This design was run with a modified .lib file in place of the original IHP SG13G2 PDK's. Gate delays, capacitances and power were changed (see the excerpt below), so these are not the results of the original IHP SG13G2. The PDK's .lef, .gds and wire RC files are unchanged.

[config.mk]
export PLATFORM = ihp-sg13g2
export DESIGN_NAME = write_to_ddr3
export DESIGN_NICKNAME = d
export VERILOG_FILES = /design/src/rtl/write_to_ddr3.sv
export SDC_FILE = /design/constraint.sdc
export NUM_CORES = 1
export LEC_CHECK = 0
export ABC_AREA = 1
export BUFFER_PORTS_ARGS = -buffer_cell sg13g2_buf_2
export CORE_ASPECT_RATIO = 1.5
export CORE_MARGIN = 18
export CORE_UTILIZATION = 45
export CTS_CLUSTER_SIZE = 6
export DETAILED_ROUTE_END_ITERATION = 7
export LIB_FILES = /design/modified/sg13g2_stdcell_typ_1p20V_25C.lib
export PLACE_DENSITY = 0.87
export SKIP_LAST_GASP = 1
export SLEW_MARGIN = 10
export SYNTH_ARGS = -nofsm -noshare
export SYNTH_HDL_FRONTEND = slang
export SYNTH_SLANG_ARGS = --single-unit
[constraint.sdc]
create_clock -name ddr3_clk -period 2.1 [get_ports ddr3_clk]
set_clock_uncertainty 0.05 [all_clocks]
set_input_delay 0 -clock ddr3_clk [delete_from_list [all_inputs] [get_ports ddr3_clk]]
set_output_delay 0 -clock ddr3_clk [all_outputs]
set_load 0.01 [all_outputs]
[src/rtl/write_to_ddr3.sv]
// write_to_ddr3: drains 128-bit video words from a show-ahead FIFO and
// writes whole frames into one of two DDR3 ping-pong buffers using 4-beat
// Avalon-MM write bursts. Each buffer has a full flag that is set when a
// frame lands in it and cleared by the downstream reader. When both
// buffers are full, the incoming frame is popped from the FIFO and thrown
// away so that the stream stays frame-aligned.
module write_to_ddr3 #(
  parameter int IMAGE_WIDTH  = 1280,
  parameter int IMAGE_HEIGHT = 1024
) (
  input  logic         ddr3_clk,
  input  logic         ddr3_reset_n,
  input  logic         enable,
  input  logic [127:0] src_fifo_data,
  input  logic         src_fifo_empty,
  input  logic [8:0]   src_fifo_usedw,
  output logic         src_fifo_rd,
  input  logic [25:0]  ddr3_buffer0_offset,
  input  logic [25:0]  ddr3_buffer1_offset,
  input  logic         clear_buffer0,
  input  logic         clear_buffer1,
  output logic         ddr3_wr_buffer0_full,
  output logic         ddr3_wr_buffer1_full,
  output logic         frame_dropped,
  input  logic         ddr3_avl_ready,
  output logic         ddr3_avl_burstbegin,
  output logic         ddr3_avl_write_req,
  output logic [2:0]   ddr3_avl_size,
  output logic [25:0]  ddr3_avl_addr,
  output logic [127:0] ddr3_avl_wdata,
  output logic [15:0]  ddr3_avl_be
);

  localparam int FRAME_BURSTS = (IMAGE_WIDTH * IMAGE_HEIGHT) >> 2;
  localparam int FRAME_WORDS  = 4 * FRAME_BURSTS;
  localparam int CNT_W        = (FRAME_WORDS > 1) ? $clog2(FRAME_WORDS) : 1;

  localparam logic [CNT_W-1:0] LAST_BURST = CNT_W'(FRAME_BURSTS - 1);
  localparam logic [CNT_W-1:0] LAST_WORD  = CNT_W'(FRAME_WORDS - 1);

  typedef enum logic [1:0] {
    IDLE,
    WAIT_DATA,
    BURST,
    DROP
  } state_t;

  state_t           state;
  state_t           state_next;
  logic             wr_sel;
  logic [CNT_W-1:0] burst_count;
  logic [CNT_W-1:0] drop_count;
  logic [1:0]       beat;
  logic [1:0]       buf_full;

  // Strobes from the control process to the datapath registers.
  logic             frame_start;
  logic             start_sel;
  logic             beat_accept;
  logic             frame_done;
  logic             drop_pop;
  logic             drop_done;

  // Write data comes straight off the FIFO head; the show-ahead FIFO holds
  // the word until it is popped, so data is stable while ready is low.
  assign ddr3_avl_wdata       = src_fifo_data;
  assign ddr3_avl_be          = '1;
  assign ddr3_wr_buffer0_full = buf_full[0];
  assign ddr3_wr_buffer1_full = buf_full[1];

  // State register.
  always_ff @(posedge ddr3_clk or negedge ddr3_reset_n) begin
    // NOTE: sequential state uses non-blocking assignments so every register
    // samples pre-edge values regardless of process evaluation order.
    if (!ddr3_reset_n) begin
      state <= IDLE;
    end else begin
      state <= state_next;
    end
  end

  // Next-state decode and combinational Avalon/FIFO strobes.
  always_comb begin
    // NOTE: every output of this process gets a default first, so no path
    // through the case statement can leave one unassigned (no latches).
    state_next          = state;
    ddr3_avl_write_req  = 1'b0;
    ddr3_avl_burstbegin = 1'b0;
    src_fifo_rd         = 1'b0;
    frame_start         = 1'b0;
    start_sel           = wr_sel;
    beat_accept         = 1'b0;
    frame_done          = 1'b0;
    drop_pop            = 1'b0;
    drop_done           = 1'b0;

    unique case (state)
      IDLE: begin
        if (enable) begin
          if (!buf_full[wr_sel]) begin
            frame_start = 1'b1;
            start_sel   = wr_sel;
            state_next  = WAIT_DATA;
          end else if (!buf_full[~wr_sel]) begin
            frame_start = 1'b1;
            start_sel   = ~wr_sel;
            state_next  = WAIT_DATA;
          end else begin
            state_next  = DROP;
          end
        end
      end

      // A burst only starts once all four beats are already in the FIFO.
      WAIT_DATA: begin
        if (src_fifo_usedw >= 9'd4) begin
          state_next = BURST;
        end
      end

      BURST: begin
        ddr3_avl_write_req  = 1'b1;
        ddr3_avl_burstbegin = (beat == 2'd0);
        src_fifo_rd         = ddr3_avl_ready;
        beat_accept         = ddr3_avl_ready;
        if (ddr3_avl_ready && (beat == 2'd3)) begin
          if (burst_count == LAST_BURST) begin
            frame_done = 1'b1;
            state_next = IDLE;
          end else begin
            state_next = WAIT_DATA;
          end
        end
      end

      DROP: begin
        src_fifo_rd = ~src_fifo_empty;
        drop_pop    = ~src_fifo_empty;
        if (!src_fifo_empty && (drop_count == LAST_WORD)) begin
          drop_done  = 1'b1;
          state_next = IDLE;
        end
      end

      default: state_next = IDLE;
    endcase
  end

  // Burst address, buffer select and the beat/burst/drop counters.
  always_ff @(posedge ddr3_clk or negedge ddr3_reset_n) begin
    if (!ddr3_reset_n) begin
      wr_sel        <= 1'b0;
      ddr3_avl_addr <= '0;
      ddr3_avl_size <= '0;
      burst_count   <= '0;
      beat          <= '0;
      drop_count    <= '0;
      frame_dropped <= 1'b0;
    end else begin
      frame_dropped <= drop_done;

      // Offsets are sampled only here, so mid-frame changes are ignored.
      if (frame_start) begin
        wr_sel        <= start_sel;
        ddr3_avl_addr <= start_sel ? ddr3_buffer1_offset : ddr3_buffer0_offset;
        ddr3_avl_size <= 3'b100;
        burst_count   <= '0;
      end

      if (state == WAIT_DATA) begin
        beat <= '0;
      end else if (beat_accept) begin
        beat <= beat + 2'd1;
      end

      if (beat_accept && (beat == 2'd3)) begin
        if (frame_done) begin
          wr_sel <= ~wr_sel;
        end else begin
          ddr3_avl_addr <= ddr3_avl_addr + 26'd4;
          burst_count   <= burst_count + CNT_W'(1);
        end
      end

      if (drop_done) begin
        drop_count <= '0;
      end else if (drop_pop) begin
        drop_count <= drop_count + CNT_W'(1);
      end
    end
  end

  // Full flags: set on frame completion, cleared by the reader; set wins.
  always_ff @(posedge ddr3_clk or negedge ddr3_reset_n) begin
    if (!ddr3_reset_n) begin
      buf_full <= '0;
    end else begin
      if (frame_done && !wr_sel) begin
        buf_full[0] <= 1'b1;
      end else if (clear_buffer0) begin
        buf_full[0] <= 1'b0;
      end

      if (frame_done && wr_sel) begin
        buf_full[1] <= 1'b1;
      end else if (clear_buffer1) begin
        buf_full[1] <= 1'b0;
      end
    end
  end

endmodule

[ihp-sg13g2_excerpts/config.mk]
# Excerpt of ihp-sg13g2/config.mk
# A value set with ?= is a default, which the design's own settings replace.
export DONT_USE_CELLS += \
sg13g2_lgcp_1 \
sg13g2_sighold \
sg13g2_slgcp_1 \
sg13g2_dfrbp_2
export CORE_MARGIN ?= 17.5
export PLACE_DENSITY ?= 0.65
export MIN_ROUTING_LAYER    ?= Metal2
export MAX_ROUTING_LAYER    ?= Metal5
[ihp-sg13g2_excerpts/tech.lef]
# Excerpt of ihp-sg13g2/lef/sg13g2_tech.lef
LAYER Metal2
  TYPE ROUTING ;
  DIRECTION VERTICAL ;
  PITCH 0.48 ;
  WIDTH 0.20 ;
END Metal2
LAYER Metal3
  TYPE ROUTING ;
  DIRECTION HORIZONTAL ;
  PITCH 0.42 ;
  WIDTH 0.20 ;
END Metal3
LAYER Metal4
  TYPE ROUTING ;
  DIRECTION VERTICAL ;
  PITCH 0.48 ;
  WIDTH 0.20 ;
END Metal4
LAYER Metal5
  TYPE ROUTING ;
  DIRECTION HORIZONTAL ;
  PITCH 0.42 ;
  WIDTH 0.20 ;
END Metal5
# Excerpt of ihp-sg13g2/lef/sg13g2_stdcell.lef
SITE CoreSite
  CLASS CORE ;
  SIZE 0.48 BY 3.78 ;
END CoreSite
[ihp-sg13g2_excerpts/setRC.tcl]
# Excerpt of ihp-sg13g2/setRC.tcl
# Resistance in kohm and capacitance in pF, per um of wire. Final timing uses extracted values instead.
set_layer_rc -layer Metal2 -resistance 2.53519E-03 -capacitance 1.69121E-04
set_layer_rc -layer Metal3 -resistance 1.54329E-03 -capacitance 1.82832E-04
set_layer_rc -layer Metal4 -resistance 6.31424E-04 -capacitance 1.66454E-04
set_layer_rc -layer Metal5 -resistance 6.84051E-04 -capacitance 8.57431E-05
set_wire_rc -signal -resistance 2.07259E-03 -capacitance 1.73072E-04
set_wire_rc -clock -resistance 2.48603E-03 -capacitance 1.44812E-04
[ihp-sg13g2_excerpts/modified/cells.lib]
/* modified .lib (not the original values) */
/* Excerpt of the modified library that the flow read. It holds, for a selection of cell families,
   the type with the most instances after synthesis of the first run. It also covers part of the
   worst setup path after synthesis of the first run. Some of that path's arcs have their delay
   table, with only the index points near the path's slews and loads. Further tables are examples,
   with their first few index points only. Everything else is left out. */
/* /design/modified/sg13g2_stdcell_typ_1p20V_25C.lib (modified) */
library (sg13g2_stdcell_typ_1p20V_25C) {
  delay_model : table_lookup;
  capacitive_load_unit (1,pf);
  leakage_power_unit : "1pW";
  time_unit : "1ns";
  voltage_unit : "1V";
  nom_voltage : 1.2;
  power_lut_template (POWER_7x7ds1) {
    variable_1 : input_transition_time;
    variable_2 : total_output_net_capacitance;
  }
  lu_table_template (TIMING_DELAY_7x7ds1) {
    variable_1 : input_net_transition;
    variable_2 : total_output_net_capacitance;
  }
  power_lut_template (passive_POWER_7x1ds1) {
    variable_1 : input_transition_time;
  }
  cell (sg13g2_a22oi_1) {
    area : 10.8486;
    cell_leakage_power : 63.8779;
    pin (Y) {
      direction : "output";
      function : "!((A1*A2)+(B1*B2))";
      timing () {
        related_pin : "A1";
        timing_sense : negative_unate;
        timing_type : combinational;
        cell_rise (TIMING_DELAY_7x7ds1) {
          index_1 ("0.0186, 0.0966");
          index_2 ("0.001, 0.0234");
          values ( \
            "0.0454233, 0.155862", \
            "0.0689035, 0.183839" \
          );
        }
      }
    }
    pin (A1) {
      direction : "input";
      capacitance : 0.00375537;
      rise_capacitance : 0.00372749;
      fall_capacitance : 0.00378325;
    }
    pin (A2) {
      direction : "input";
      capacitance : 0.00374578;
      rise_capacitance : 0.00380794;
      fall_capacitance : 0.00368364;
    }
    pin (B1) {
      direction : "input";
      capacitance : 0.00367582;
      rise_capacitance : 0.00384181;
      fall_capacitance : 0.00350985;
    }
    pin (B2) {
      direction : "input";
      capacitance : 0.00364862;
      rise_capacitance : 0.00372534;
      fall_capacitance : 0.00357192;
    }
  }
  cell (sg13g2_buf_1) {
    area : 7.2576;
    cell_leakage_power : 54.0553;
    pin (X) {
      direction : "output";
      function : "A";
      internal_power () {
        related_pin : "A";
        rise_power (POWER_7x7ds1) {
          index_1 ("0.0186, 0.0966, 0.174");
          index_2 ("0.001, 0.0234");
          values ( \
            "0.00605729, 0.00649189", \
            "0.00576963, 0.00612586", \
            "0.0058099, 0.00607122" \
          );
        }
      }
    }
    pin (A) {
      direction : "input";
      capacitance : 0.00294241;
      rise_capacitance : 0.00298055;
      fall_capacitance : 0.00290427;
    }
  }
  cell (sg13g2_buf_4) {
    area : 14.5152;
    pin (X) {
      direction : "output";
      function : "A";
      timing () {
        related_pin : "A";
        timing_sense : positive_unate;
        timing_type : combinational;
        cell_fall (TIMING_DELAY_7x7ds1) {
          index_1 ("0.0186, 0.0966, 0.174");
          index_2 ("0.001, 0.0936");
          values ( \
            "0.0674402, 0.136778", \
            "0.107833, 0.178259", \
            "0.134487, 0.207167" \
          );
        }
      }
    }
    pin (A) {
      direction : "input";
      capacitance : 0.00481279;
      rise_capacitance : 0.00501696;
      fall_capacitance : 0.00460864;
    }
  }
  cell (sg13g2_dfrbpq_1) {
    area : 48.9888;
    cell_leakage_power : 418.623;
    pin (Q) {
      direction : "output";
      function : "IQ";
      timing () {
        related_pin : "CLK";
        timing_sense : non_unate;
        timing_type : rising_edge;
        cell_rise (TIMING_DELAY_7x7ds1) {
          index_1 ("0.0186, 0.0966, 0.174");
          index_2 ("0.001, 0.0234, 0.039");
          values ( \
            "0.179759, 0.254789, 0.304603", \
            "0.222965, 0.298657, 0.348604", \
            "0.252485, 0.328037, 0.377972" \
          );
        }
      }
    }
    pin (CLK) {
      direction : "input";
      capacitance : 0.00365598;
      rise_capacitance : 0.00391954;
      fall_capacitance : 0.00334848;
      internal_power () {
        rise_power (passive_POWER_7x1ds1) {
          index_1 ("0.0186, 0.0966");
          values ( \
            "0.00817463, 0.00788877" \
          );
        }
      }
    }
    pin (D) {
      direction : "input";
      capacitance : 0.0018739;
      rise_capacitance : 0.00186058;
      fall_capacitance : 0.00188723;
    }
    pin (RESET_B) {
      direction : "input";
      capacitance : 0.00671439;
      rise_capacitance : 0.0067275;
      fall_capacitance : 0.00670346;
    }
    ff (IQ,IQN) {
      clear : "RESET_B'";
      clocked_on : "CLK";
      next_state : "D";
    }
  }
  cell (sg13g2_inv_1) {
    area : 5.4432;
    cell_leakage_power : 29.6115;
    pin (Y) {
      direction : "output";
      function : "!(A)";
      timing () {
        related_pin : "A";
        timing_sense : negative_unate;
        timing_type : combinational;
        cell_rise (TIMING_DELAY_7x7ds1) {
          index_1 ("0.0186, 0.0966");
          index_2 ("0.001, 0.0234, 0.039");
          values ( \
            "0.0259115, 0.10697, 0.161453", \
            "0.0501901, 0.160498, 0.217151" \
          );
        }
      }
    }
    pin (A) {
      direction : "input";
      capacitance : 0.00341227;
      rise_capacitance : 0.00347385;
      fall_capacitance : 0.00335069;
    }
  }
  cell (sg13g2_mux2_1) {
    area : 18.144;
    cell_leakage_power : 182.291;
    pin (X) {
      direction : "output";
      function : "(!S*A0)+(S*A1)";
      timing () {
        related_pin : "A0";
        timing_sense : positive_unate;
        timing_type : combinational;
        cell_rise (TIMING_DELAY_7x7ds1) {
          index_1 ("0.0186, 0.0966, 0.174");
          index_2 ("0.001, 0.0234, 0.039");
          values ( \
            "0.0886492, 0.167891, 0.2177", \
            "0.128499, 0.208114, 0.258031", \
            "0.155616, 0.236233, 0.286311" \
          );
        }
      }
    }
    pin (A0) {
      direction : "input";
      capacitance : 0.00325324;
      rise_capacitance : 0.00330292;
      fall_capacitance : 0.00320355;
    }
    pin (A1) {
      direction : "input";
      capacitance : 0.00337499;
      rise_capacitance : 0.00342447;
      fall_capacitance : 0.00332551;
    }
    pin (S) {
      direction : "input";
      capacitance : 0.00590886;
      rise_capacitance : 0.00596301;
      fall_capacitance : 0.00585472;
    }
  }
  cell (sg13g2_nand2_1) {
    area : 7.2576;
    cell_leakage_power : 37.373;
    pin (Y) {
      direction : "output";
      function : "!(A*B)";
      timing () {
        related_pin : "A";
        timing_sense : negative_unate;
        timing_type : combinational;
        cell_fall (TIMING_DELAY_7x7ds1) {
          index_1 ("0.0186, 0.0966");
          index_2 ("0.001, 0.0234, 0.039");
          values ( \
            "0.0238179, 0.0980722, 0.148428", \
            "0.0418156, 0.130823, 0.18184" \
          );
        }
      }
      internal_power () {
        related_pin : "B";
        rise_power (POWER_7x7ds1) {
          index_1 ("0.0186, 0.0966, 0.174");
          index_2 ("0.001, 0.0234, 0.039");
          values ( \
            "0.00130434, 0.001403, 0.00138649", \
            "0.00120234, 0.00131197, 0.00131545", \
            "0.00128013, 0.00127074, 0.00129555" \
          );
        }
      }
    }
    pin (A) {
      direction : "input";
      capacitance : 0.00314566;
      rise_capacitance : 0.00319113;
      fall_capacitance : 0.0031002;
    }
    pin (B) {
      direction : "input";
      capacitance : 0.00324615;
      rise_capacitance : 0.00337467;
      fall_capacitance : 0.00311762;
    }
  }
  cell (sg13g2_nand3_1) {
    area : 9.072;
    pin (Y) {
      direction : "output";
      function : "!(A*B*C)";
      timing () {
        related_pin : "A";
        timing_sense : negative_unate;
        timing_type : combinational;
        cell_rise (TIMING_DELAY_7x7ds1) {
          index_1 ("0.0186, 0.0966, 0.174");
          index_2 ("0.001, 0.0234");
          values ( \
            "0.0202387, 0.0706159", \
            "0.0389424, 0.104571", \
            "0.0482236, 0.131553" \
          );
        }
      }
    }
    pin (A) {
      direction : "input";
      capacitance : 0.00313895;
      rise_capacitance : 0.00317816;
      fall_capacitance : 0.00309974;
    }
    pin (B) {
      direction : "input";
      capacitance : 0.00328034;
      rise_capacitance : 0.00339525;
      fall_capacitance : 0.00316544;
    }
    pin (C) {
      direction : "input";
      capacitance : 0.0032473;
      rise_capacitance : 0.00337927;
      fall_capacitance : 0.00311532;
    }
  }
  cell (sg13g2_nor2_1) {
    area : 7.2576;
    cell_leakage_power : 37.3156;
    pin (Y) {
      direction : "output";
      function : "!(A+B)";
      timing () {
        related_pin : "B";
        timing_sense : negative_unate;
        timing_type : combinational;
        cell_fall (TIMING_DELAY_7x7ds1) {
          index_1 ("0.0186, 0.0966");
          index_2 ("0.001, 0.0234, 0.039");
          values ( \
            "0.0146989, 0.0494062, 0.0725014", \
            "0.0289417, 0.0802533, 0.105318" \
          );
        }
      }
    }
    pin (A) {
      direction : "input";
      capacitance : 0.00337515;
      rise_capacitance : 0.00334352;
      fall_capacitance : 0.00340679;
    }
    pin (B) {
      direction : "input";
      capacitance : 0.00324016;
      rise_capacitance : 0.00332197;
      fall_capacitance : 0.00315833;
    }
  }
  cell (sg13g2_o21ai_1) {
    area : 9.072;
    cell_leakage_power : 51.9224;
    pin (Y) {
      direction : "output";
      function : "!((A1+A2)*B1)";
      timing () {
        related_pin : "A1";
        timing_sense : negative_unate;
        timing_type : combinational;
        cell_rise (TIMING_DELAY_7x7ds1) {
          index_1 ("0.0186, 0.0966");
          index_2 ("0.001, 0.0234, 0.039");
          values ( \
            "0.0494627, 0.165484, 0.244928", \
            "0.0705577, 0.189464, 0.269117" \
          );
        }
      }
    }
    pin (A1) {
      direction : "input";
      capacitance : 0.00384357;
      rise_capacitance : 0.00394917;
      fall_capacitance : 0.00373797;
    }
    pin (A2) {
      direction : "input";
      capacitance : 0.00380828;
      rise_capacitance : 0.0040214;
      fall_capacitance : 0.00359517;
    }
    pin (B1) {
      direction : "input";
      capacitance : 0.00365898;
      rise_capacitance : 0.00376157;
      fall_capacitance : 0.00355639;
    }
  }
  cell (sg13g2_tiehi) {
    area : 7.2576;
    cell_leakage_power : 51.0982;
    pin (L_HI) {
      direction : "output";
      function : "1";
    }
  }
  cell (sg13g2_xnor2_1) {
    area : 14.5152;
    cell_leakage_power : 101.279;
    pin (Y) {
      direction : "output";
      function : "!(A^B)";
      timing () {
        related_pin : "A";
        timing_sense : non_unate;
        timing_type : combinational;
        cell_rise (TIMING_DELAY_7x7ds1) {
          index_1 ("0.0186, 0.0966, 0.174");
          index_2 ("0.001, 0.0234, 0.039");
          values ( \
            "0.0429729, 0.147268, 0.218314", \
            "0.0647309, 0.172681, 0.244014", \
            "0.0782473, 0.19463, 0.26658" \
          );
        }
      }
    }
    pin (A) {
      direction : "input";
      capacitance : 0.00556557;
      rise_capacitance : 0.00559843;
      fall_capacitance : 0.00553271;
    }
    pin (B) {
      direction : "input";
      capacitance : 0.00503743;
      rise_capacitance : 0.00505851;
      fall_capacitance : 0.00501634;
    }
  }
}
Results with the modified .lib:
Word-level counts from Yosys, hierarchy flattened
Cells that the tools add are included.
{"block": "op_classes", "add_sub_neg": 4, "n_lt_le_gt_ge": 3, "n_eq_ne": 10, "muxes": 48, "n_bitwise": 2, "reduce_logical": 14}
{"cell": "$mux 21", "count": 5}
{"cell": "$mux 26", "count": 4}
{"cell": "$add 21x1->21 const B", "count": 2}
{"cell": "$mux 1", "count": 29}
{"cell": "$add 26x3->26 const B", "count": 1}
{"cell": "$eq 21x19->1 const B", "count": 1}
{"cell": "$eq 21x21->1 const B", "count": 1}
{"cell": "$mux 2", "count": 8}
{"cell": "$ge 9x3->1 const B", "count": 1}
{"cell": "$ne 2x2->1 const B", "count": 4}
{"cell": "$pmux 2 s4", "count": 1}
{"cell": "$reduce_bool 2->1", "count": 4}
{"cell": "$eq 2x2->1 const B", "count": 3}
{"cell": "$logic_and 1x1->1", "count": 5}
{"cell": "$logic_not 2->1", "count": 2}
{"cell": "$lt 1x2->1 const B", "count": 2}
{"cell": "$reduce_and 4->1", "count": 1}
{"cell": "$add 2x1->2 const B", "count": 1}
{"cell": "$eq 2x1->1 const B", "count": 1}
{"cell": "$logic_not 1->1", "count": 2}
{"cell": "$not 1->1", "count": 2}
{"cell": "$pmux 1 s2", "count": 1}
{"block": "totals", "register_bits": 77, "input_bits": 196, "output_inout_bits": 179, "wordCells": 91}

Longest topological paths before layout
Gate-level depths: netlist of the first run.
{"block": "depth", "depth_word": 11, "depth_mapped": 19, "mapped_depth_nobuf": 18}

Least setup slack after synthesis of the first run
No wires, ideal clock.
{"block": "synth_path", "kind": "reg-to-reg", "from": "register burst_count[0]", "to": "register ddr3_avl_addr[11]", "setup_ns": 0.141, "arrival_ns": 1.466, "t_required_ns": 1.909, "path_slack_ns": 0.442, "stages_incl_launch_ff": 20, "path_buffers": 2, "synth_period_minus_slack_ns": 1.658, "cell_sequence": "dfrbpq_1 -> nand2_1 -> nor2_1 -> nand2_1 -> nor2_1 -> nand2_1 -> nor2_1 -> nand2_1 -> nor2_1 -> nand2_1 -> nor3_2 -> nand3_1 -> nor2_1 -> nand2_1 -> nor2_1 -> nor2_1 -> buf_4 -> buf_4 -> nand3_1 -> nand3_1"}
{"block": "synth_via", "elab_chain_len": 6}
{"element": "from (decl)", "line": "51", "source": "logic [CNT_W-1:0] burst_count;"}
{"element": "from (signal assigned)", "line": "181", "source": "burst_count <= burst_count + CNT_W'(1);"}
{"element": "$eq 21x19->1", "line": "127", "source": "if (burst_count == LAST_BURST) begin"}
{"element": "$mux 1", "line": "127"}
{"element": "$mux 1", "line": "126", "source": "if (ddr3_avl_ready && (beat == 2'd3)) begin"}
{"element": "$mux 1", "line": "97", "source": "unique case (state)"}
{"element": "$mux 26", "line": "177", "source": "if (frame_done) begin"}
{"element": "$mux 26", "line": "176", "source": "if (beat_accept && (beat == 2'd3)) begin"}
{"element": "to (signal assigned)", "line": "165", "source": "ddr3_avl_addr <= start_sel ? ddr3_buffer1_offset : ddr3_buffer0_offset;"}
{"element": "to (signal assigned)", "line": "180", "source": "ddr3_avl_addr <= ddr3_avl_addr + 26'd4;"}
{"element": "to (decl)", "line": "29", "source": "output logic [25:0] ddr3_avl_addr,"}
Every way passes these cells.
A chain may end at the register's enable or synchronous reset.

Worst setup path after layout of the first run
{"block": "layout_path", "from": "register state[1]", "to": "register ddr3_avl_addr[21]"}
{"block": "layout_via", "elab_chain_len": 6, "elab_cells_between_ends": 11, "cone_classes": "1 x eq/ne; 8 x mux; 2 x reduce/logical"}
{"element": "from (decl)", "line": "48", "source": "state_t state;"}
{"element": "from (signal assigned)", "line": "78", "source": "state <= state_next;"}
{"element": "$logic_not 2->1", "line": "97"}
{"element": "$mux 1", "line": "97"}
{"element": "$mux 26", "line": "165"}
{"element": "$mux 26", "line": "163", "source": "if (frame_start) begin"}
{"element": "$mux 26", "line": "177"}
{"element": "$mux 26 (*)", "line": "176"}
Every way passes the cells marked *; elsewhere a longest branch is shown, timed or not.

The excerpt's cells in the synthesized netlist of the first run
{"lib_cell": "buf_1", "count": 158, "area_um2": 1146.7}
{"lib_cell": "nand2_1", "count": 82, "area_um2": 595.1}
{"lib_cell": "dfrbpq_1", "count": 77, "area_um2": 3772.1}
{"lib_cell": "inv_1", "count": 61, "area_um2": 332.0}
{"lib_cell": "nand3_1", "count": 54, "area_um2": 489.9}
{"lib_cell": "o21ai_1", "count": 48, "area_um2": 435.5}
{"lib_cell": "nor2_1", "count": 37, "area_um2": 268.5}
{"lib_cell": "xnor2_1", "count": 23, "area_um2": 333.8}
{"lib_cell": "a22oi_1", "count": 17, "area_um2": 184.4}
{"lib_cell": "buf_4", "count": 3, "area_um2": 43.5}
{"lib_cell": "mux2_1", "count": 1, "area_um2": 18.1}
{"lib_cell": "tiehi", "count": 1, "area_um2": 7.3}
{"lib_cell": "other types (14)", "count": 129, "area_um2": 1290.0}
{"lib_cell": "total", "count": 691, "area_um2": 8917.1}

Worst setup path after synthesis of the first run, arc by arc
No wires, ideal clock.
{"block": "synth_path_start", "kind": "reg-to-reg", "launch_clk_at_ns": 0.0000}
{"lib_cell": "dfrbpq_1", "pins": "CLK to Q", "edges": "rise to rise", "input_slew_ns": 0.0000, "load_pF": 0.0160, "arc_delay_ns": 0.2196}
{"lib_cell": "nand2_1", "pins": "A to Y", "edges": "rise to fall", "input_slew_ns": 0.0860, "load_pF": 0.0082, "arc_delay_ns": 0.0672}
{"lib_cell": "nor2_1", "pins": "B to Y", "edges": "fall to rise", "input_slew_ns": 0.0542, "load_pF": 0.0082, "arc_delay_ns": 0.0607}
{"lib_cell": "nand2_1", "pins": "A to Y", "edges": "rise to fall", "input_slew_ns": 0.0610, "load_pF": 0.0082, "arc_delay_ns": 0.0600}
{"lib_cell": "nor2_1", "pins": "B to Y", "edges": "fall to rise", "input_slew_ns": 0.0510, "load_pF": 0.0082, "arc_delay_ns": 0.0600}
{"lib_cell": "nand2_1", "pins": "A to Y", "edges": "rise to fall", "input_slew_ns": 0.0607, "load_pF": 0.0082, "arc_delay_ns": 0.0598}
{"lib_cell": "nor2_1", "pins": "B to Y", "edges": "fall to rise", "input_slew_ns": 0.0509, "load_pF": 0.0082, "arc_delay_ns": 0.0599}
{"lib_cell": "nand2_1", "pins": "A to Y", "edges": "rise to fall", "input_slew_ns": 0.0607, "load_pF": 0.0082, "arc_delay_ns": 0.0598}
{"lib_cell": "nor2_1", "pins": "B to Y", "edges": "fall to rise", "input_slew_ns": 0.0509, "load_pF": 0.0082, "arc_delay_ns": 0.0599}
{"lib_cell": "nand2_1", "pins": "A to Y", "edges": "rise to fall", "input_slew_ns": 0.0607, "load_pF": 0.0146, "arc_delay_ns": 0.0835}
{"lib_cell": "nor3_2", "pins": "C to Y", "edges": "fall to rise", "input_slew_ns": 0.0773, "load_pF": 0.0139, "arc_delay_ns": 0.0827}
{"lib_cell": "nand3_1", "pins": "A to Y", "edges": "rise to fall", "input_slew_ns": 0.0864, "load_pF": 0.0113, "arc_delay_ns": 0.1053}
{"lib_cell": "nor2_1", "pins": "B to Y", "edges": "fall to rise", "input_slew_ns": 0.0973, "load_pF": 0.0082, "arc_delay_ns": 0.0706}
{"lib_cell": "nand2_1", "pins": "A to Y", "edges": "rise to fall", "input_slew_ns": 0.0655, "load_pF": 0.0032, "arc_delay_ns": 0.0426}
{"lib_cell": "nor2_1", "pins": "B to Y", "edges": "fall to rise", "input_slew_ns": 0.0311, "load_pF": 0.0033, "arc_delay_ns": 0.0355}
{"lib_cell": "nor2_1", "pins": "B to Y", "edges": "rise to fall", "input_slew_ns": 0.0338, "load_pF": 0.0140, "arc_delay_ns": 0.0395}
{"lib_cell": "buf_4", "pins": "A to X", "edges": "fall to fall", "input_slew_ns": 0.0576, "load_pF": 0.0337, "arc_delay_ns": 0.1123}
{"lib_cell": "buf_4", "pins": "A to X", "edges": "fall to fall", "input_slew_ns": 0.0445, "load_pF": 0.0310, "arc_delay_ns": 0.1034}
{"lib_cell": "nand3_1", "pins": "A to Y", "edges": "fall to rise", "input_slew_ns": 0.0420, "load_pF": 0.0034, "arc_delay_ns": 0.0317}
{"lib_cell": "nand3_1", "pins": "B to Y", "edges": "rise to fall", "input_slew_ns": 0.0403, "load_pF": 0.0019, "arc_delay_ns": 0.0521}
{"block": "synth_path_end", "arrival_ns": 1.4664, "t_required_ns": 1.9087, "path_slack_ns": 0.4423}

Results with the modified .lib:
==> results of run 1 <==
-- kinds of logic after synthesis --
kind of cell / count (synthesis)
other cells: 2
xor+xnor: 27
compound gates: 81
mux: 1
buf+inv: 227
simple gates: 276
flops: 77
-- layer usage --
metal   vias to the layer above  track usage (%)  wire (um)
Metal5                        -                0          0
Metal4                        0             1.94       2130
Metal3                      272             15.1      12700
Metal2                     2380             25.8      14000
Metal1                     2518                -          -
-- through the flow --
step / total power [mW] / instance area (um2) / utilization (%) / setup TNS (ns) / cells
3_5_place_dp: 1.82 / 9060 / 46.6 / 0 / 684
6_report: 3.92 / 12900 / 66.5 / 0 / 895
5_1_grt: 4.05 / 12900 / 66.5 / -0.0300 / 895
3_3_place_gp: 1.81 / 9060 / 46.6 / 0 / 684
4_1_cts: 3.85 / 12100 / 62.5 / 0 / 846
2_1_floorplan: 1.80 / 9030 / - / 0 / 707
-- worst max-delay path: cells and delay by family, from the launching register on --
kind | cells | cell delay [ns]
DFF | 1 | 0.26
AOI/OAI and AO/OA | 2 | 0.16
buffers and inverters | 3 | 0.88
and+or+nand+nor | 5 | 0.53
-- worst max-delay path by stage --
stage / start / to / slack [ns] / cells after the start
finish: state[1] / ddr3_avl_addr[21] / 0.09 / 10
global route: ddr3_avl_addr[2] / ddr3_avl_addr[25] / -0.01 / 13
CTS: burst_count[0] / ddr3_avl_addr[25] / 0.09 / 17
detailed placement: burst_count[0] / ddr3_avl_addr[25] / 0.08 / 17
global placement: burst_count[0] / ddr3_avl_addr[25] / 0.21 / 17
floorplan: burst_count[0] / ddr3_avl_addr[11] / 0.44 / 19
-- power by group --
group          switching (mW)  internal [mW]
Combinational           0.228          0.309
Sequential             0.0470           1.53
Clock                   0.582           1.23
-- sequential cells by signal, indices dropped and copies added (netlist names) --
signal	flops
state	2
wr_sel	1
frame_dropped	1
ddr3_avl_addr	26
drop_count	21
beat	2
buf_full	2
burst_count	21
ddr3_avl_size	1
-- cells in the final DEF (no fill, tap or decap), drive strengths merged --
master	netlist	final
dlygate4sd3	0	188
buf	165	162
nand2	84	84
dfrbpq	77	77
inv	62	65
nand2b	58	58
nand3	54	54
o21ai	48	48
nor2	40	40
xnor2	23	23
nor3	21	21
a22oi	17	17
tiehi	1	16
a21oi	15	15
nor2b	12	12
xor2	4	4
nand4	4	4
nor4	3	3
tielo	1	2
a21o	1	1
mux2	1	1
-- final cells by class --
| type | instances | area [um2] | area share (%) |
|---|---|---|---|
| Tie cell | 18 | 131 | 1.01 |
| Clock inverter | 3 | 16.3 | 0.126 |
| Clock buffer | 17 | 749 | 5.80 |
| Inverter | 62 | 343 | 2.65 |
| Timing Repair Buffer | 333 | 4340 | 33.6 |
| Sequential cell | 77 | 3770 | 29.2 |
| Multi-Input combinational cell | 385 | 3580 | 27.7 |
-- timing repair --
| item | CTS | global route |
|---|---|---|
| hold buffers | 142 | 46 |
| endpoints found under the setup margin | 0 | 27 |
| endpoints found under the hold margin | 172 | 46 |
| resized for setup | 0 | 4 |
| setup buffers | 0 | 3 |
==> impl_results.md, run 1 <==
* Layout fillers at 860
* Type of origin of the critical path: flop
* PortBufs at 98
* Die ar. at about 0.031 mm2
* Synth warn at 1
* Reg2Reg Depth at 10
* FMAX at around 0.5 GHz
* Worst r2r dst: ddr3_avl_addr[21]
* Synth area leaders: dfrbpq_1 (42%), buf_1 (13%), nand2_1 (6.7%)
* GP Congestion at 0.534
* Number of global-route vias before repair at 4826
* Worst vdd ir at 22500 uV
* Seq/Total Area, Yosys at between 40% and 50%
* First-pass GRT wire length at 36.1 mm
* Final setup violating endpoints at 0
* Syn-to-layout area delta at 45.0%
* Overflow after GRT at 0
* Post-synthesis xor/xnor area fraction at 4.40%
* Mapped cell area at 0.00892 mm2
* Horiz. Die Dim at 151 um
* Final worst setup slack at 0.0903 ns
* Max-fanout violation count at 1
* Die Y at 208 um
* Syn avg cell area at 12.9 um2
* Post-synthesis mux area share at 0.203%
* Post-synth cell types at 26
* Compound-cell area share of the yosys netlist at 8.62%
* TritonCTS clock tree: built
* Synth Instances at just under 700
* Worst hold path endpoint: ddr3_avl_size[2]
* Buffer depth of the longest clock path at 2
* Critical Path Max Stage Delay at between 0.4 and 0.5 ns
* Worst reg-to-reg setup slack at 0.09 ns
* Largest family of logic cells by synthesized area: simple AND/OR/NAND/NOR gates
* Antenna Nets Post-Route at 0
* Hold path depth at 6
* WL/cell at 32.1 um
* Pwr/cell area at 303 mW/mm2
* MaxCap Viol Count at 0
* Status: complete, but fails checks
* Largest net degree at the start of global routing at 17
* Static Leak at 411 nW
* Ports at 375
* Starting Density at a little under half
* Drt first pass iters at 4
* Worst slack, placed at between 0.08 and 0.09 ns
* Detailed Place HPWL at 14.4 mm
* Vias per cell at 5.78
* # Taps at 0
* Hold Path Class: in -> reg
* Layout Nets at roughly 1100
* Final slew viol count at 0
* Total wire length at 28.7 mm
* Worst skew pair latency at 0.37 ns
* Area leader, netlist: dfrbpq_1
* Most instantiated cells after synthesis: buf_1 (158), nand2_1 (82), dfrbpq_1 (77), inv_1 (61), nand2b_1 (58)
* Critical path type: reg -> reg
* Reg2reg start: state[1]
* Via Count at 5170
* CTS Buf Count at 17
* H-tree Lvls at 4
* GRT Total Usage at 10.4%
* Synth top area share at between 40 and 50%
* Min Tclk post-route at 2.01 ns
* CP cell instances: nor3_1, a21oi_1, nor2_2, buf_1, buf_1, nand2b_1, o21ai_1, dlygate4sd3_1, nand2b_1, nand3_1
* Final period util at a little over nine tenths
* Synth Register Bits at 77
* Hold Fails Final Rpt at 0
* Row cnt at 45
* Clk sinks at 77
* CP max FO at 8
* Drt drc at 0
* Worst setup EP type: flop
* Initial antenna violation count at 0
* Most frequent cell after synthesis: buf_1
* DRT iter0 DRCs at 325
* WP data required at 2.28 ns
* CP Data Arrival Time at roughly 2.2 ns
* Worst-Margin Slew at between 0.3 and 0.4 ns
* N_diodes at 0
* Failing checks: max-fanout violations
* Share of cells above drive strength 1 at between 10% and 20%
* Min Hold Slack at 0.117 ns
* Reg clk slew, reported paths at ~0.03 ns
* Core area at 0.0194 mm2
* Clock root cell: buf_8
* Max_slew headroom at approximately 87%
* Main synth FF type: dfrbpq_1
* Worst hold start: enable
* Slowest-stage cell, CP: dlygate4sd3_1
* Simple-gate portion of the synthesized area at 26.7%
No activity file was read; power rests on OpenSTA's default activity.
==> run 2, diff against run 1 <==
Settings changed: ABC_AREA 1 to 0, PLACE_DENSITY 0.87 to 0.86.
Results with the modified .lib:
==> run 2 against run 1 <==
Against the previous run:
- the flow still finishes with violations (max-fanout violations)
- first-iteration DRC count rose by 75%
- register-to-register slack got worse by 0.03 ns
- global-route usage increased by 0.69 points
- utilization decreased by 2.0 points
- combinational power is 110% higher
- largest power group is now sequential cells
- synthesized cell count is 2.9% lower
- die area up 3.4%
- total power rose by 28%
- via count up 9.2%
==> impl_results.md, run 2 <==
* Max-fanout violation count at 1 (unchanged)
* Slowest-stage cell, CP: dlygate4sd3_1
* Vias per cell at 6.50 (+12%)
* Synth Register Bits at 77 (unchanged)
* Most used cell along the critical path: dlygate4sd3_1
* Clock root cell: buf_8
* Hold Path Class: in -> reg
* # Taps at 0 (unchanged)
* Worst vdd ir at 13600 uV (-40%)
* Drt drc at 0 (unchanged)
* FMAX at 0.490 GHz (-1.4%)
* Largest registers: ddr3_avl_addr x26, burst_count x21, drop_count x21
* RSZ-0062 raised after global routing: no
* Main synth FF type: dfrbpq_1
* CTS Buf Count at 17 (unchanged)
* CP cell instances: nor3_1, a21o_1, nand4_1, dlygate4sd3_1, nand3_1, dlygate4sd3_1
* Ports at 375 (unchanged)
* Worst-Margin Slew at 0.439 ns (+0.119 ns)
* TritonCTS clock tree: built
* Mapped cell area at 0.00930 mm2 (+4.3%)
* Worst setup EP type: flop
* Max_slew headroom at 82.5% (-4.8 points)
* Metal2 wire length at 15.1 mm (+7.9%)
* Starting Density at 45.7% (-0.20 points)
* Initial antenna violation count at 0 (unchanged)
* Final slew viol count at 0 (unchanged)
* Type of origin of the critical path: flop
* CP max FO at 8 (unchanged)
* Horiz. Die Dim at 153 um (+1.6%)
* DRT iter0 DRCs at 569 (+75%)
* Number of global-route vias before repair at 5213 (+8.0%)
* Die Y at 212 um (+1.8%)
* GP Congestion at 0.517 (-3.2%)
* Psw at 1.46 mW (+70%)
* Post-synth cell types at 38 (+46%)
* Commonest non-fill, non-tap cell in the layout: dlygate4sd3_1
* Synth Instances at 671 (-2.9%)
* CP Data Arrival Time at 2.22 ns (+0.03 ns)
* Comb power frac at 22.2% (+8.5 points)
* Row cnt at 46 (+2.2%)
* Switch share at 29.1% (+7.2 points)
* Most flop-heavy register: ddr3_avl_addr
* Drt first pass iters at 5 (+1)
* Area leader, netlist: dfrbpq_1
* Final setup TNS at 0 ns (unchanged)
* Synth top area share at 40.5% (-1.8 points)
* Metal3 WL post-DR at 13.7 mm (+8.1%)
* Final period util at 97.1% (+1.4 points)
* Syn avg cell area at 13.9 um2 (+7.4%)
* Seq pwr share at 41.4% (+1.3 points)
* Power Internal at 3.55 mW (+16%)
* Share of cells above drive strength 1 at 14.3% (-1.7 points)
* PortBufs at 98 (unchanged)
* H-tree Lvls at 4 (unchanged)
* GRT Total Usage at 11.1% (+0.69 points)
* Critical path type: reg -> reg
* Total wire length at 31.5 mm (+9.6%)
* Syn-to-layout area delta at 41.1%
* Via Count at 5646 (+9.2%)
* Synth area leaders: dfrbpq_1 (41%), buf_1 (12%), nand3_1 (4.5%)
* Pwr/cell area at 381 mW/mm2 (+26%)
* Fin util at 64.5% (-2.0 points)
* Most frequent cell after synthesis: buf_1
* Antenna Nets Post-Route at 0 (unchanged)
* Post-route insts no fill at 869 (-2.9%)
* MaxCap Viol Count at 0 (unchanged)
* Max reg flops at 26 (unchanged)
* Metal4 Routed Length at 2.76 mm (+30%)
* Seq/Total Area, Yosys at 40.5% (-1.8 points)
* WL/cell at 36.3 um (+13%)
* Die ar. at 0.0325 mm2 (+3.4%)
* Buffer depth of the longest clock path at 2 (unchanged)
* Failing checks: max-fanout violations
* Post-Place Cell Area at 0.00926 mm2 (+2.3%)
* WP data required at 2.28 ns (about the same)
* Status: complete, but fails checks
* Final instance area at 0.0131 mm2 (+1.6%)
* Static Leak at 455 nW (+11%)
* Hold Fails Final Rpt at 0 (unchanged)
* N_diodes at 0 (unchanged)
* Reg clk slew, reported paths at 0.03 ns (about the same)
* First-pass GRT wire length at 40.0 mm (+11%)
* Most instantiated cells after synthesis: buf_1 (154), dfrbpq_1 (77), nand3_1 (46), nand2_1 (44), nor2_1 (37)
* Final setup violating endpoints at 0 (unchanged)
* Largest net degree at the start of global routing at 17 (unchanged)
* Synth warn at 1 (unchanged)
* Layout Nets at 1064 (-2.4%)
* Core area at 0.0204 mm2 (+4.8%)
* Min Tclk post-route at 2.04 ns (+0.0294 ns)
* Worst skew pair latency at 0.37 ns (about the same)
* Detailed Place HPWL at 15.9 mm (+10%)
* Critical Path Max Stage Delay at 0.44 ns (about the same)
* Most frequent cells in the layout: dlygate4sd3_1 (190), buf_2 (100), dfrbpq_1 (77)
* Overflow after GRT at 0 (unchanged)
* Placed cells at 659 (-3.7%)
* Layout fillers at 891 (+3.6%)
* Clk sinks at 77 (unchanged)
* Clock Power Share at 36.4% (-9.8 points)
==> run 2: what timing repair did <==
action,4_1_cts,5_1_grt
setup endpoints to repair,0,1
setup buffers,0,0
gates resized for setup,0,1
hold buffers,137,53
hold endpoints to repair,178,52
==> run 2: power by group through the flow <==
| stage | clock (mW) | sequential (mW) | combinational, mW |
|---|---|---|---|
| finish | 1.82 | 2.07 | 1.11 |
| global placement | 0 | 2.05 | 0.747 |
| detailed placement | 0 | 2.07 | 0.769 |
| global route | 1.89 | 2.10 | 1.19 |
| floorplan | 0 | 2.02 | 0.478 |
| CTS | 1.83 | 2.06 | 0.980 |
==> run 2: path summary, 6_finish.rpt <==
| check | cells after the start | start | slack, ns | end |
|---|---|---|---|---|
| max | 6 | state[1] | 0.06 | ddr3_avl_addr[1] |
| max in group asynchronous | 4 | ddr3_reset_n | 1.04 | burst_count[7] |
| min reg2reg | 1 | drop_count[5] | 0.25 | drop_count[5] |
| max reg2reg | 6 | state[1] | 0.06 | ddr3_avl_addr[1] |
| min | 4 | clear_buffer1 | 0.15 | buf_full[1] |
| min in group asynchronous | 2 | ddr3_reset_n | 0.26 | burst_count[18] |
==> run 2: final cells by class <==
cell class	count	area, um2	share of cell area, %
inverter	24	132	1.01
multi-input combinational	395	4000	30.4
clock inverter	3	16.3	0.124
timing repair buffer	335	4340	33.0
clock buffer	17	749	5.71
tie	18	131	0.995
sequential	77	3770	28.7
==> run 2: critical path, delay by kind of cell (launching register included) <==
kind,cells,cell delay (ns)
buf+inv,2,0.83
simple gates,3,0.52
flops,1,0.28
compound gates,1,0.23
==> run 2: kinds of logic after synthesis <==
family / after synthesis / synth area share (%)
muxes: 10 / 1.95
DFF: 77 / 40.5
and+or+nand+nor: 268 / 27.1
xor gates and xnor gates: 20 / 3.12
buffers and inverters: 197 / 16.4
AOI/OAI and AO/OA: 97 / 10.8
other: 2 / 0.156
==> run 2: metal layers <==
metal | vias to the layer above | share of wire, % | GRT usage (%)
Metal5 | - | 0.0095 | 0
Metal4 | 2 | 8.8 | 2.14
Metal3 | 343 | 43 | 15.8
Metal2 | 2671 | 48 | 28.2
Metal1 | 2630 | - | -
==> run 2: per-stage QoR <==
step / setup slack, ns / power [mW] / hold slack (ns)
6_report: 0.0609 / 5.01 / 0.152
3_5_place_dp: 0.395 / 2.84 / -0.0500
4_1_cts: 0.138 / 4.86 / -0.0499
2_1_floorplan: 0.663 / 2.50 / 0.0223
3_3_place_gp: 0.427 / 2.80 / -0.0500
5_1_grt: 0.00301 / 5.18 / 0.141
==> run 3, diff against run 2 <==
Settings changed: PLACE_DENSITY 0.86 to 0.82.
Results with the modified .lib:
==> run 3 against run 2 <==
Against the previous run:
- the flow still finishes with violations (max-fanout violations)
- utilization is 0.089 points higher
- wire length is 5.8% lower
- global-route usage is 0.29 points lower
- sequential cell count stayed put
- worst hold slack worse by 0.15 ns
- critical path depth is 3 higher
- setup slack better by 0.029 ns
- total power is 0.65% lower
- sequential power hardly changed
==> impl_results.md, run 3 (synthesized netlist as in run 2, its figures left out) <==
* Status: complete, but fails checks
* Failing checks: max-fanout violations
* Antenna Nets Post-Route at 0 (unchanged)
* TritonCTS clock tree: built
* FMAX at 0.498 GHz (+1.4%)
* Psw at 1.42 mW (-2.3%)
* Reg2reg start: buf_full[1]
* Hold Path Class: in -> reg
* Largest registers: ddr3_avl_addr x26, burst_count x21, drop_count x21
* CTS Buf Count at 17 (unchanged)
* Final setup violating endpoints at 0 (unchanged)
* Clock root cell: buf_8
* Die ar. at 0.0325 mm2 (unchanged)
* Min Hold Slack at 0.00218 ns (-0.150 ns)
* Max reg flops at 26 (unchanged)
* WL/cell at 33.9 um (-6.4%)
* Metal2 wire length at 14.0 mm (-6.9%)
* Reg2Reg Depth at 9 (+3)
* Final period util at 95.7% (-1.4 points)
* GRT Total Usage at 10.8% (-0.29 points)
* Worst reg-to-reg setup slack at 0.09 ns (+0.03 ns)
* Drt drc at 0 (unchanged)
* Max-fanout violation count at 1 (unchanged)
* Via Count at 5533 (-2.0%)
* Pwr/cell area at 378 mW/mm2 (-0.79%)
* Largest net degree at the start of global routing at 17 (unchanged)
* Hold path depth at 4 (unchanged)
* DRT iter0 DRCs at 416 (-27%)
* Hold Fails Final Rpt at 0 (unchanged)
* Share of cells above drive strength 1 at 14.2% (-0.082 points)
* Number of global-route vias before repair at 5188 (-0.48%)
* Reg clk slew, reported paths at 0.03 ns (about the same)
* Top Metal Used: Metal5
* Starting Density at 45.7% (unchanged)
* Core area at 0.0204 mm2 (unchanged)
* Comb power frac at 22.1% (about the same)
* Type of origin of the critical path: flop
* Power Internal at 3.55 mW (about the same)
* Final slew viol count at 0 (unchanged)
* Worst-Margin Slew at 0.466 ns (+0.0276 ns)
* CP max FO at 8 (unchanged)
* Static Leak at 450 nW (-1.1%)
* Drt first pass iters at 5 (unchanged)
* Most flop-heavy register: ddr3_avl_addr
* Detailed Place HPWL at 15.3 mm (-3.8%)
* H-tree Lvls at 4 (unchanged)
* Min Tclk post-route at 2.01 ns (-0.0291 ns)
* Final instance area at 0.0132 mm2 (+0.14%)
* Critical path type: reg -> reg
* Commonest non-fill, non-tap cell in the layout: dlygate4sd3_1
* PortBufs at 98 (unchanged)
* Worst skew pair latency at 0.37 ns (about the same)
* Post-CTS Setup Inserts at 0 (unchanged)
* Post-Place Cell Area at 0.00931 mm2 (+0.55%)
* # Taps at 0 (unchanged)
* Horiz. Die Dim at 153 um (unchanged)
* Switch share at 28.6% (-0.49 points)
* Worst vdd ir at 15000 uV (+10%)
* CP Data Arrival Time at 2.19 ns (-0.03 ns)
* Vias per cell at 6.33 (-2.6%)
* Worst r2r dst: ddr3_avl_addr[24]
* Clock Power Share at 36.7% (+0.3 points)
* Ports at 375 (unchanged)
* Clk sinks at 77 (unchanged)
* GP Congestion at 0.514 (-0.48%)
* WP data required at 2.28 ns (about the same)
* Worst hold path endpoint: ddr3_avl_addr[25]
* Row cnt at 46 (unchanged)
* Total wire length at 29.7 mm (-5.8%)
* Most frequent cells in the layout: dlygate4sd3_1 (188), buf_2 (100), dfrbpq_1 (77)
* Syn-to-layout area delta at 41.3%
* Register Area at 0.00377 mm2 (unchanged)
* MaxCap Viol Count at 0 (unchanged)
* Overflow after GRT at 0 (unchanged)
* Seq pwr share at 41.3% (about the same)
* Buffer depth of the longest clock path at 2 (unchanged)
* Die Y at 212 um (unchanged)
* Metal3 WL post-DR at 13.5 mm (-1.0%)
* Tot Pwr at 4.97 mW (-0.65%)
* First-pass GRT wire length at 39.1 mm (-2.2%)
* Max_slew headroom at 81.4% (-1.1 points)
* Layout fillers at 929 (+4.3%)
* Area occupied by multi-input gates at 0.00400 mm2 (unchanged)
* Metal4 Routed Length at 2.10 mm (-24%)
* N_diodes at 0 (unchanged)
* Layout Nets at 1069 (+0.47%)
* Worst hold start: ddr3_buffer1_offset[25]
* Worst setup EP type: flop
* Initial antenna violation count at 0 (unchanged)
## run 3: changes by cell type in the layout (fill, tap and decap cells not counted)
cell           before  now
dlygate4sd3_1     190  188
buf_1              45   52
## run 3: worst max path at each step
stage | slack, ns | to | from
after floorplan | 0.66 | ddr3_avl_addr[2] | burst_count[2]
after global placement | 0.49 | ddr3_avl_addr[22] | burst_count[2]
after detailed placement | 0.46 | ddr3_avl_addr[10] | burst_count[2]
after CTS | 0.11 | ddr3_avl_addr[10] | buf_full[1]
after global routing | -0.01 | ddr3_avl_addr[11] | buf_full[1]
final | 0.09 | ddr3_avl_addr[24] | buf_full[1]
## run 3: worst max-delay path, cell delays in order (launching register included)
cell and delay [ns]:
dfrbpq_1 0.29, buf_1 0.20, nor2b_1 0.05, nor2_1 0.06, buf_1 0.24, buf_1 0.30, a22oi_1 0.10, dlygate4sd3_1 0.45
nor2_1 0.05, nand3b_1 0.07
## run 3: power groups by stage
| stage | registers (mW) | logic (mW) | clock network (mW) |
|---|---|---|---|
| after floorplan | 2.02 | 0.478 | 0 |
| after global placement | 2.05 | 0.760 | 0 |
| after detailed placement | 2.06 | 0.773 | 0 |
| after CTS | 2.04 | 0.988 | 1.83 |
| after global routing | 2.09 | 1.19 | 1.90 |
| final | 2.05 | 1.10 | 1.82 |
## run 3: cell type report
cell class	count	share of cell area (%)
timing repair buffer	340	33.1
multi-input combinational	395	30.4
sequential	77	28.7
clock buffer	17	5.70
inverter	24	1.01
tie	18	0.993
clock inverter	3	0.124
## run 3: what timing repair did
action                                  in CTS  in global routing
hold buffers                               138                 50
hold endpoints to repair                   177                 50
resized for setup                            0                  1
endpoints found under the setup margin       0                  8
## run 3: per-stage QoR
stage                     instances  setup TNS, ns  utilization [%]  worst slack [ns]
after floorplan                 687              0                -             0.663
after global placement          666              0             45.7             0.493
after detailed placement        666              0             45.7             0.457
after CTS                       824              0             60.6             0.111
after global routing            874        -0.0228             64.6           -0.0134
final                           874              0             64.6            0.0900
## run 3: per-layer routing
| metal | vias to the layer above | track usage, % |
|---|---|---|
| Metal5 | - | 0 |
| Metal4 | 4 | 1.92 |
| Metal3 | 293 | 15.9 |
| Metal2 | 2580 | 27.0 |
| Metal1 | 2656 | - |
